## src/rtl/dsp_i2s_transmitter.sv

```systemverilog
// dsp_i2s_transmitter
//   Serializes stereo 16-bit samples onto an I2S link (BCLK, LRCLK, SDATA).
//   A one-entry holding register decouples the DSP sample strobe from the
//   serial frame. Sticky overrun/underrun flags report producer slips.
//
// Parameters
//   BCLK_HALF_PERIOD  clocks per BCLK half-period (>=1); frame = 64*H clocks
//
// Ports
//   clock          system clock, rising edge
//   reset          synchronous, active-high
//   sample_l/_r    signed 16-bit left/right sample, valid with sample_valid
//   sample_valid   one-cycle strobe
//   clear_flags    clears overrun/underrun (a coincident set event wins)
//   i2s_bclk       serial bit clock (phase[0])
//   i2s_lrclk      word select, 0 = left, 1 = right
//   i2s_sdata      serial data, MSB first, one-bit I2S delay
//   frame_start    one-cycle pulse on the first clock of each frame
//   overrun        sticky: held sample overwritten before transmission
//   underrun       sticky: frame started with no new sample
module dsp_i2s_transmitter #(
  parameter int unsigned BCLK_HALF_PERIOD = 1
) (
  input  logic        clock,
  input  logic        reset,
  input  logic [15:0] sample_l,
  input  logic [15:0] sample_r,
  input  logic        sample_valid,
  input  logic        clear_flags,
  output logic        i2s_bclk,
  output logic        i2s_lrclk,
  output logic        i2s_sdata,
  output logic        frame_start,
  output logic        overrun,
  output logic        underrun
);

  localparam int unsigned DW = (BCLK_HALF_PERIOD > 1) ? $clog2(BCLK_HALF_PERIOD) : 1;

  logic [DW-1:0] div_q, div_d;
  logic [5:0]    phase_q, phase_d;
  logic [31:0]   word_q, word_d;
  logic          prev_lsb_q, prev_lsb_d;
  logic [31:0]   hold_q, hold_d;
  logic          hold_full_q, hold_full_d;
  logic          overrun_q, overrun_d;
  logic          underrun_q, underrun_d;
  logic          bclk_q, bclk_d;
  logic          lrclk_q, lrclk_d;
  logic          sdata_q, sdata_d;
  logic          frame_start_q, frame_start_d;

  logic          tick;
  logic          load;
  logic          ovr_set;
  logic          und_set;
  logic [4:0]    bit_d;
  logic [4:0]    idx_d;

  assign tick = (div_q == DW'(BCLK_HALF_PERIOD - 1));
  assign load = tick && (phase_q == 6'd63);

  always_comb begin
    div_d       = tick ? '0 : div_q + DW'(1);
    phase_d     = tick ? phase_q + 6'd1 : phase_q;

    word_d      = word_q;
    prev_lsb_d  = prev_lsb_q;
    if (load) begin
      // Bit 0 of the next frame still belongs to the outgoing word.
      prev_lsb_d = word_q[0];
      if (hold_full_q) word_d = hold_q;
    end

    hold_d      = sample_valid ? {sample_l, sample_r} : hold_q;
    // In the load cycle the old contents leave for W, so a fresh strobe
    // simply refills the register rather than overrunning it.
    hold_full_d = load ? sample_valid : (hold_full_q | sample_valid);

    ovr_set     = sample_valid & hold_full_q & ~load;
    und_set     = load & ~hold_full_q;
    overrun_d   = (overrun_q  & ~clear_flags) | ovr_set;
    underrun_d  = (underrun_q & ~clear_flags) | und_set;

    // Outputs are registered from next-state counters so they line up
    // with the counter state that defines them.
    bit_d         = phase_d[5:1];
    idx_d         = 5'(6'd32 - {1'b0, bit_d});
    bclk_d        = phase_d[0];
    lrclk_d       = phase_d[5];
    frame_start_d = load;
    sdata_d       = sdata_q;
    if (tick && !phase_d[0]) begin
      sdata_d = (bit_d == 5'd0) ? prev_lsb_d : word_d[idx_d];
    end
  end

  always_ff @(posedge clock) begin
    if (reset) begin
      div_q         <= '0;
      phase_q       <= '0;
      word_q        <= '0;
      prev_lsb_q    <= 1'b0;
      hold_q        <= '0;
      hold_full_q   <= 1'b0;
      overrun_q     <= 1'b0;
      underrun_q    <= 1'b0;
      bclk_q        <= 1'b0;
      lrclk_q       <= 1'b0;
      sdata_q       <= 1'b0;
      frame_start_q <= 1'b0;
    end else begin
      div_q         <= div_d;
      phase_q       <= phase_d;
      word_q        <= word_d;
      prev_lsb_q    <= prev_lsb_d;
      hold_q        <= hold_d;
      hold_full_q   <= hold_full_d;
      overrun_q     <= overrun_d;
      underrun_q    <= underrun_d;
      bclk_q        <= bclk_d;
      lrclk_q       <= lrclk_d;
      sdata_q       <= sdata_d;
      frame_start_q <= frame_start_d;
    end
  end

  assign i2s_bclk    = bclk_q;
  assign i2s_lrclk   = lrclk_q;
  assign i2s_sdata   = sdata_q;
  assign frame_start = frame_start_q;
  assign overrun     = overrun_q;
  assign underrun    = underrun_q;

endmodule

```

## config.mk

```make
export PLATFORM = ihp-sg13g2
export DESIGN_NAME = dsp_i2s_transmitter
export DESIGN_NICKNAME = d
export VERILOG_FILES = /design/src/rtl/dsp_i2s_transmitter.sv
export SDC_FILE = /design/constraint.sdc
export NUM_CORES = 1
export LEC_CHECK = 0
export BUFFER_PORTS_ARGS = -buffer_cell sg13g2_buf_4
export CAP_MARGIN = 30
export CORE_UTILIZATION = 28
export CTS_CLUSTER_DIAMETER = 120
export CTS_CLUSTER_SIZE = 6
export DETAILED_ROUTE_END_ITERATION = 8
export SYNTH_ARGS = -nofsm -noshare
export SYNTH_HDL_FRONTEND = slang
export SYNTH_SLANG_ARGS = --single-unit
```

## constraint.sdc

```tcl
create_clock -name clock -period 1.8 [get_ports clock]
set_clock_uncertainty 0.1 [all_clocks]
set_input_delay 0.18 -clock clock [delete_from_list [all_inputs] [get_ports clock]]
set_output_delay 0.18 -clock clock [all_outputs]
set_load 0.02 [all_outputs]
```

==> flow_results.org, run 1 <==
** Route
- Number of iterations in the first detailed-routing pass :: 4
- The final layout contains routed wiring with a total length of around 14000 µm.
- Wire length per cell after detailed routing :: just under 20 µm
- In the routed layout, each cell is associated on average with a via count of 5.28.
- Drt drc :: 0
- Remaining number of nets flagged by the antenna check after routing :: 0
- Detailed routing inserted a total of 3600 vias.
- After the first detailed-routing iteration, the DRC count stood at ~130.

** STA
- Worst Max-Slew Pin Slew :: between 0.2 and 0.3 ns
- Max-slew headroom :: 0.886
- Final Hold Slack :: roughly 0.043 ns
- Total count of hold-check failures in the final report :: 0
- The number of max-fanout violations in the final report is 1.
- The routed design could run at a clock period as short as between 1.5 and 2 ns.
- Setup repair after global routing left no endpoint under its margin.
- FMAX :: approximately 600 MHz
- Post-route setup TNS :: 0 ns
- Tcrit/Tclk final :: 0.906
- Setup violations remaining at the end of the flow were counted as 0.
- Final number of max-transition violations :: 0

** Floorplanning
- The flow inserted 0 tap cells.
- The die covers approximately 0.039 mm².
- The die is about 200 µm wide.
- 42 I/O pins were placed.
- Initial core utilization :: 0.288
- Core Area :: between 0.02 and 0.03 mm²
- Vert. Die Dim :: between 150 and 200 µm
- Row generation in the floorplan step produced 42 rows.

** Synthesis
- Number of synthesis warnings :: 1
- Number of synthesized register bits :: between 70 and 80
- Synthesized instance count :: between 400 and 500
- Cell area after synthesis :: around 0.0074 mm²
- The share of the Yosys chip area taken by registers is 0.500.
- Netlist cell types :: 30
- Averaged over all synthesized cells, the footprint is between 15 and 20 µm².
- Most frequently used flop master after synthesis :: sg13g2_dfrbpq_1

** Clocking
- Clock latency reported for the late side of the worst-skew pair :: about 0.29 ns
- Number of buffers on the longest clock path :: 2
- CTS tree :: done
- Number of buffers inserted during clock tree synthesis :: 17
- The clock net in this run drives a total of 76 sinks.
- Root Buffer :: sg13g2_buf_8
- Clk pin slew, worst setup/hold paths :: about 0.030 ns
- The clock tree synthesis step divided the H-tree into 4 levels.

** Outcome
- The flow ran to the end, but the final reports show violations.
- The checks that failed: fanout limit.

** Critical path
- The worst setup path is captured at a flip-flop.
- Number of buffers and inverters on the critical path :: 1
- Traced cell by cell, the critical path runs through and4_1, nand3_1, buf_2, mux2_1, or2_1, a21o_1, nand4_1, and4_1, a221oi_1.
- Critical path's largest stage delay :: ~0.25 ns
- Grouping stages by cell kind, the critical path spends the most delay in simple AND/OR/NAND/NOR gates.
- The critical path is of the reg -> reg type.
- At the worst endpoint, the arrival time is between 1.5 and 2 ns.
- CP max-delay cell :: sg13g2_dfrbpq_1
- Along the worst path, the maximum fanout reaches 7.
- Dominant cell type by count on the critical path :: sg13g2_and4_1
- Kind of start point of the critical path :: flip-flop
- Critical path required time :: 1.85 ns

** Global routing
- Pin count of the biggest net entering global routing :: 17
- Total global routing overflow :: 0
- Global-route wire length before repair :: roughly 22000 µm
- Via count of the first global-routing pass :: about 3700
- Total routing resource utilization after global routing :: 0.0482
- The number of antenna violations at the first check in global routing came to 0.

** Power
- The analysis attributes to cell leakage a power of 1040 nW.
- Max rail drop VDD :: approximately 20000 µV
- Dividing total power by cell area gives a power density of between 400 and 500 mW/mm².
- Total power :: roughly 4.5 mW

** Final layout
- Commonest non-fill, non-tap cells in the layout :: sg13g2_nand2_1, sg13g2_a21oi_1, sg13g2_dfrbpq_1, sg13g2_tiehi, sg13g2_buf_1
- The area growth from synthesis to layout is 34.1%.
- The library cell used most frequently in the layout, excluding fill and tap cells, is sg13g2_nand2_1.
- Diodes inserted :: 0
- The filler cells instantiated in the layout total around 1700.
- Nets :: 716
- In the final layout, the share of cells above drive strength 1 is 0.101.
- Biggest regs :: hold_q x32, word_q x32, phase_q x6

** Min path
- The tightest min-delay check is of the in -> reg type.

** Run
- Number of max-capacitance violations reported :: 0

** Placement
- During placement, the flow inserted port buffers numbering slightly above 40.
- The wire-length estimate of the detail-placed layout is 10600 µm.
- At the end of routability-driven placement, the weighted congestion stood at between 0.4 and 0.5.
==> through the flow <==
step | worst slack [ns] | std cells | util | area [µm²]
2_1_floorplan | 0.188 | 559 | - | 7990
3_3_place_gp | 0.143 | 626 | 0.334 | 8640
3_5_place_dp | 0.0998 | 626 | 0.334 | 8640
4_1_cts | 0.0965 | 681 | 0.386 | 9970
5_1_grt | 0.00695 | 682 | 0.386 | 9980
6_report | 0.169 | 682 | 0.386 | 9980
==> power by group <==
group / switching, mW / internal (mW)
Clock: 0.541 / 1.33
Sequential: 0.0193 / 2.34
Combinational: 0.132 / 0.152
Total: 0.693 / 3.82
==> worst paths after layout <==
| check | from | to | slack, ns | cells after the start |
|---|---|---|---|---|
| worst max-delay path | phase_q[5] | i2s_sdata | 0.17 | 9 |
| worst min-delay path | sample_valid | hold_q[0] | 0.04 | 3 |
| worst max register to register | phase_q[5] | i2s_sdata | 0.17 | 9 |
| worst min register to register | hold_q[1] | word_q[1] | 0.19 | 2 |
==> synth_stat cells, drive strengths merged, types with 7 or more instances <==
cell type,count,share of area
o21ai,20,0.024
dfrbpq,76,0.50
nor3,7,0.0085
nand2b,37,0.045
and2,10,0.012
nand3,16,0.019
buf,43,0.061
nor2,20,0.019
nand2,111,0.11
mux2,11,0.027
a21oi,81,0.099
inv,9,0.0066
a221oi,7,0.014
nor2b,9,0.011
nand4,7,0.010
==> final cells by class <==
class | count | area [µm²] | area share
clock inverter | 4 | 21.8 | 0.00218
inverter | 9 | 49.0 | 0.00491
timing repair buffer | 145 | 1670 | 0.168
clock buffer | 17 | 749 | 0.0751
tie | 77 | 559 | 0.0560
sequential | 76 | 3720 | 0.373
multi-input combinational | 354 | 3210 | 0.321
==> worst reg2reg max path, delay by kind of cell (launching register included) <==
family | cells | stage delay (ns)
compound gates | 2 | 0.24
buf+inv | 1 | 0.13
flops | 1 | 0.25
mux | 1 | 0.15
simple gates | 5 | 0.62
==> per-layer routing <==
metal | track usage | up-vias | routed length, µm | part of all wire
Metal1 | - | 2000 | - | -
Metal2 | 0.121 | 1534 | 7320 | 0.54
Metal3 | 0.0758 | 66 | 5790 | 0.43
Metal4 | 0.000338 | 0 | 404 | 0.030
Metal5 | 0 | - | 0 | 0
==> cell families after synthesis <==
kind of cell    Yosys count  share of synthesized area
compound gates          113                      0.144
mux                      11                     0.0268
xor+xnor                  6                     0.0117
buf+inv                  52                     0.0678
simple gates            224                      0.247
flops                    76                      0.500
other cells               2                    0.00195
==> repair_timing <==
action	CTS	global route
endpoints found under the setup margin	0	1
resized for setup	0	4
setup buffers	0	1
hold endpoints to repair	33	0
hold buffers	34	0
No activity file was read; power rests on OpenSTA's default activity.
==> run 2, diff against run 1 <==
Settings changed: PLACE_DENSITY set to 0.49.
==> run 2 against run 1 <==
Compared with the run above: the flow still finishes with violations (fanout limit); global-route usage up 0.38 points; core utilization down 0.15 points; register-to-register slack worse by 0.04 ns; clock power about the same; total power up 0.20%; worst hold slack about the same; highest routed layer unchanged.
==> flow_results.org, run 2 (synthesized netlist as in run 1, its figures left out) <==
** Power
- The power density of the placed cells came to 455 mW/mm² (+0.60%).
- The total leakage power was 1050 nW (+0.48%).
- The largest vdd supply drop is 15900 µV (-20%).
- Total power :: 4.53 mW (+0.20%)

** Final layout
- The net total in the final layout was 710 (-0.84%).
- Footprint of the flip-flops and latches :: 0.00372 mm² (unchanged)
- Leaving out fill and tap cells, the most frequent cells in the layout are sg13g2_nand2_1, sg13g2_a21oi_1, sg13g2_dfrbpq_1, sg13g2_tiehi, sg13g2_buf_1.
- The combined area of the multi-input logic cells came to 0.00321 mm² (unchanged).
- The antenna diode count is 0 (unchanged).
- Commonest non-fill, non-tap cell in the layout :: sg13g2_nand2_1
- The ratio of cells with drive above 1 in the final layout came to 0.105 (+0.00386).
- The total of fill cells in the finished design was 1665 (+0.36%).
- In the final layout, the registers with the most flip-flops are hold_q x32, word_q x32, phase_q x6.
- The area growth from synthesis to layout is 33.6%.
- The final cell utilization of the core was 0.385 (-0.00155).
- Final std cells w/o fill :: 676 (-0.88%)
- Post-route cell area :: 0.00994 mm² (-0.40%)

** Route
- The detailed-routing wirelength on Metal2 was 7320 µm (about the same).
- Wire length on Metal3 :: 6310 µm (+9.0%)
- The remaining routing DRC violations is 0 (unchanged).
- Remaining number of nets flagged by the antenna check after routing :: 0 (unchanged)
- Iteration-0 DRC Markers :: 178 (+40%)
- Metal4 Wirelength :: 358 µm (-11%)
- The final routed wirelength across all metal layers came to 14000 µm (+3.6%).
- Number of iterations in the first detailed-routing pass :: 4 (unchanged)
- The total via count after detailed routing is 3553 (-1.3%).
- The detailed-route wire length per cell came to 20.7 µm (+4.5%).
- The via density per instance came to 5.26 (-0.43%).

** Critical path
- The data arrival time of the critical path is 1.73 ns (+0.05 ns).
- Worst Setup Path Type :: reg -> reg
- CP max FO :: 8 (+1)
- The largest stage delay on the critical path is 0.20 ns (-0.05 ns).
- Element type at the critical path end :: flip-flop
- Kind of cell with the highest combined delay on the critical path :: compound AO/OA/AOI/OAI gates
- The data required time at the worst endpoint was 1.86 ns (about the same).
- CP max-delay cell :: sg13g2_dfrbpq_1
- Cell-by-cell trace of the critical path :: nor2b_2, buf_2, buf_2, nand2_1, a221oi_1, o21ai_1, o21ai_1, nand4_1, and4_1, a221oi_1
- Kind of start point of the critical path :: flip-flop
- Number of buffers and inverters on the critical path :: 2 (+1)

** Floorplanning
- Die Footprint :: 0.0392 mm² (unchanged)
- Vert. Die Dim :: 198 µm (unchanged)
- Core Area :: 0.0258 mm² (unchanged)
- # rows :: 42 (unchanged)
- The well tap count came to 0 (unchanged).
- The I/O pin count came to 42 (unchanged).
- The starting density of the core came to 0.288 (unchanged).
- Width of the die :: 198 µm (unchanged)

** Min path
- Worst min path class :: in -> reg

** STA
- Tcrit/Tclk final :: 0.927 (+0.0206)
- The worst-case headroom to the max-slew limit was 0.890 (+0.00394).
- Worst Max-Slew Pin Slew :: 0.276 ns (-0.00988 ns)
- Unrepaired setup endpoints after global routing :: false
- The minimum period implied by the final worst setup slack was 1.67 ns (+0.0371 ns).
- The final-layout setup total negative slack is 0 ns (unchanged).
- The max-slew violation count came to 0 (unchanged).
- The worst hold slack across all endpoints came to 0.0436 ns (+0.000108 ns).
- The number of failing hold endpoints at the final stage was 0 (unchanged).
- The number of max-fanout violations in the final report came to 1 (unchanged).
- The final count of negative-setup-slack endpoints came to 0 (unchanged).
- FMAX :: 599 MHz (-2.2%)
- Worst setup slack after layout :: 0.132 ns (-0.0371 ns)

** Placement
- The cell area reported after detailed placement is 0.00861 mm² (-0.34%).
- Number of placed instances, taps included :: 621 (-0.80%)
- The setup slack after placement was 0.115 ns (+0.0152 ns).
- Hpwl dp :: 11200 µm (+4.9%)
- The routability congestion estimate from global placement is 0.495 (+3.8%).
- The port buffer count was 41 (unchanged).

** Clocking
- The number of clock sinks was 76 (unchanged).
- The clock buffer count from CTS was 17 (unchanged).
- Total setup buffers inserted after CTS :: 0 (unchanged)
- The level count of the clock H-tree was 4 (unchanged).
- Root Buffer :: sg13g2_buf_8
- The clock latency of the later-clocked register in the worst-skew pair is 0.30 ns (about the same).
- The number of buffers on the longest clock path is 2 (unchanged).
- CTS tree :: done
- Clk pin slew, worst setup/hold paths :: 0.03 ns (about the same)

** Run
- Number of max-capacitance violations reported :: 0 (unchanged)

** Global routing
- The leftover overflow at the end of global routing was 0 (unchanged).
- Pin count of the biggest net entering global routing :: 17 (unchanged)
- Global-route wire length before repair :: 23500 µm (+5.7%)
- Total routing resource utilization after global routing :: 0.0520 (+0.00375)
- The number of antenna violations at the first check in global routing came to 0 (unchanged).
- Via count of the first global-routing pass :: 3877 (+3.7%)

** Outcome
- Run status :: finished, violations left
- Violations in the final reports :: fanout limit
[run 2: tightest hold or removal path, cell delays in order]
cell,delay [ns]
sg13g2_buf_4,0.09
sg13g2_nand2b_1,0.08
sg13g2_a21oi_1,0.05
[run 2: area by class of cell]
class,count,area share
clock buffers,17,0.0754
clock inverters,4,0.00219
inverters,9,0.00493
multi-input cells,354,0.322
flip-flops and latches,76,0.374
tie cells,77,0.0562
repair buffers,139,0.164
[run 2: per-layer routing]
metal   share of wire  up-vias  global-route usage
Metal5              0        -                   0
Metal4          0.026        0                   0
Metal3           0.45       55              0.0859
Metal2           0.52     1512               0.126
Metal1              -     1986                   -
[run 2: worst paths after layout]
check	start	endpoint	slack, ns	depth (start not counted)
worst max-delay path	phase_q[0]	i2s_sdata	0.13	10
worst min-delay path	sample_valid	hold_q[30]	0.04	3
worst max register to register	phase_q[0]	i2s_sdata	0.13	10
worst min register to register	hold_q[25]	word_q[25]	0.19	2
[run 2: power by group]
| part | switching (mW) | internal (mW) |
|---|---|---|
| clock | 0.548 | 1.34 |
| combinational | 0.134 | 0.151 |
| sequential | 0.0180 | 2.34 |
| total | 0.700 | 3.83 |
[run 2: what timing repair did]
item                                    4_1_cts  5_1_grt
endpoints found under the setup margin        0        1
hold buffers                                 34        0
hold endpoints to repair                     34        0
resized for setup                             0        2
==> run 3, diff against run 2 <==
Settings changed: MAX_ROUTING_LAYER set to Metal4, RECOVER_POWER set to 100.
==> run 3 against run 2 <==
Compared with the run above: the flow still finishes with violations (fanout limit); cell area decreased by 0.57%; total power is essentially flat; sequential share of layout area grew 0.21 points; largest cell class unchanged; first-iteration DRC count down 28%; sequential cell count is the same; wire length shrank 0.22%; critical endpoint unchanged; worst hold slack lost 0.0020 ns; fmax about the same; largest power group unchanged.
==> flow_results.org, run 3 (synthesized netlist as in run 1, its figures left out) <==
** Power
- Power density cells :: 458 mW/mm² (+0.56%)
- The proportion of total power due to net switching came to 0.155 (+0.000554).
- Leakage power of the design :: 1050 nW (about the same)
- Part of the power in combinational logic :: 0.062 (about the same)
- The sequential group share of total power is 0.521 (about the same).
- Max rail drop VDD :: 16000 µV (+1.1%)
- The net switching component of the power is 702 µW (+0.35%).
- The internal power contribution came to 3.82 mW (about the same).
- Share of power burned in the clock network :: 0.417 (about the same)
- The post-layout total power was 4.53 mW (about the same).

** Floorplanning
- The well tap count was 0 (unchanged).
- The die height is 198 µm (unchanged).
- Initial core utilization :: 0.288 (unchanged)
- Number of I/O pins :: 42 (unchanged)
- The floorplan die area is 0.0392 mm² (unchanged).
- Core Area :: 0.0258 mm² (unchanged)
- The die width is 198 µm (unchanged).
- The placement row count came to 42 (unchanged).

** Final layout
- The net total in the final layout was 710 (unchanged).
- The final cell utilization of the core was 0.383 (-0.00218).
- The largest registers in the layout are hold_q x32, word_q x32, phase_q x6.
- The final instance count without filler cells was 676 (unchanged).
- The antenna diode count is 0 (unchanged).
- Area growth, synth to finish :: 32.8%
- Post-route cell area :: 0.00989 mm² (-0.57%)
- Fraction of final layout cells with drive strength greater than 1 :: 0.0902 (-0.0148)
- The library cells used most frequently in the layout, excluding fill and tap cells, are sg13g2_nand2_1, sg13g2_a21oi_1, sg13g2_dfrbpq_1, sg13g2_tiehi, sg13g2_buf_1.
- Leaving out fill and tap cells, the most frequent cell in the layout is sg13g2_nand2_1.

** STA
- The final-layout setup total negative slack was 0 ns (unchanged).
- The achievable clock frequency is 600 MHz (about the same).
- The final clock period utilization by the worst path came to 0.926 (about the same).
- Max-fanout violation count :: 1 (unchanged)
- The transition time at the pin with the least slew margin came to 0.279 ns (+0.00307 ns).
- The worst hold slack across all endpoints was 0.0416 ns (-0.00198 ns).
- The final worst-path setup slack came to 0.132 ns (+0.000502 ns).
- The max-slew violation count is 0 (unchanged).
- Count of endpoints failing setup in the final report :: 0 (unchanged)
- The minimum period implied by the final worst setup slack was 1.67 ns (-0.000502 ns).
- Total count of hold-check failures in the final report :: 0 (unchanged)
- The worst-case headroom to the max-slew limit came to 0.889 (-0.00122).

** Critical path
- The data required time at the worst endpoint came to 1.87 ns (about the same).
- The biggest fanout along the worst timing path is 8 (unchanged).
- Arrival time worst endpoint :: 1.74 ns (about the same)
- The worst setup path is of the reg -> reg kind.
- STA classifies the critical path endpoint as a flip-flop.
- Kind of start point of the critical path :: flip-flop

** Route
- Number of iterations in the first detailed-routing pass :: 4 (unchanged)
- Via Count :: 3543 (-0.28%)
- The remaining routing DRC violations was 0 (unchanged).
- The antenna violation net count after detailed routing came to 0 (unchanged).
- The DRC marker count from the first detailed-route iteration was 128 (-28%).
- Wire length per cell after detailed routing :: 20.7 µm (-0.22%)
- WL final :: 14000 µm (-0.22%)
- The via density per instance came to 5.24 (-0.28%).

** Clocking
- Number of buffers inserted during clock tree synthesis :: 17 (unchanged)
- The CTS clock-pin slew for the worst setup and hold paths is 0.03 ns (about the same).
- The number of buffers on the longest clock path was 2 (unchanged).
- The clock latency of the later-clocked register in the worst-skew pair was 0.31 ns (about the same).
- Root Buffer :: sg13g2_buf_8
- TritonCTS built the clock tree.
- Clock H-tree levels :: 4 (unchanged)
- Clock Sink Count :: 76 (unchanged)
- Total setup buffers inserted after CTS :: 0 (unchanged)

** Outcome
- The flow ran to the end, but the final reports show violations.
- Violations in the final reports :: fanout limit

** Global routing
- The number of antenna violations at the first check in global routing was 0 (unchanged).
- The maximum number of pins on one net before global-route repair was 17 (unchanged).
- The number of global-route vias before repair came to 3899 (+0.57%).
- Global-route wire length before repair :: 23500 µm (+0.28%)
- The leftover overflow at the end of global routing was 0 (unchanged).
- Total routing resource utilization after global routing :: 0.0719 (+0.0199)

** Run
- Number of max-capacitance violations reported :: 0 (unchanged)

** Placement
- The total placed cells including tap cells is 621 (unchanged).
- I/O Buffers :: 41 (unchanged)
- Hpwl dp :: 11200 µm (unchanged)
- Routability congestion estimate from global placement :: 0.612 (+24%)
- Placed standard-cell area :: 0.00861 mm² (unchanged)
- Pre-CTS setup slack :: 0.115 ns (unchanged)

** Min path
- The min-delay analysis places its worst path in the category in -> reg.
## run 3: cell count changes in the layout (fill, tap and decap cells not counted)
cell	previous run	this run
sg13g2_buf_1	53	63
sg13g2_buf_2	11	8
sg13g2_buf_4	41	34
## run 3: repair_timing
| action | CTS | global route |
|---|---|---|
| gates resized for setup | 0 | 2 |
| hold endpoints to repair | 34 | 0 |
| hold buffers | 34 | 0 |
| endpoints found under the setup margin | 0 | 1 |
## run 3: path summary, 6_finish.rpt
kind / cells after the start / to / slack, ns / startpoint
setup reg to reg: 9 / i2s_sdata / 0.13 / hold_full_q
setup / recovery: 9 / i2s_sdata / 0.13 / hold_full_q
hold / removal: 3 / hold_q[30] / 0.04 / sample_valid
hold reg to reg: 2 / word_q[12] / 0.18 / hold_q[12]
## run 3: per-layer routing
metal | part of all wire | routed length (µm) | track usage
Metal2 | 0.53 | 7350 | 0.127
Metal3 | 0.45 | 6280 | 0.0848
Metal4 | 0.023 | 328 | 0
Metal5 | 0 | 0 | -
## run 3: cell type report
class	instances	area [µm²]
clock buffer	17	749
clock inverter	4	21.8
fill	1674	15900
tie	77	559
sequential	76	3720
multi-input combinational	354	3210
timing repair buffer	139	1580
inverter	9	49.0
## run 3: power groups by stage
stage               clock, mW  combinational (mW)  sequential (mW)
floorplan                   0               0.149             2.37
global placement            0               0.236             2.38
detailed placement          0               0.238             2.38
CTS                      1.94               0.285             2.36
global route             2.02               0.314             2.36
finish                   1.89               0.282             2.36
## run 3: critical path: stages (launching register included)
cell and delay, ns:
sg13g2_dfrbpq_1 0.22, sg13g2_and4_1 0.20, sg13g2_nand3_1 0.13, sg13g2_buf_2 0.16, sg13g2_and2_1 0.11, sg13g2_a221oi_1 0.20, sg13g2_o21ai_1 0.12, sg13g2_nand4_1 0.05
sg13g2_and4_1 0.17, sg13g2_a221oi_1 0.07
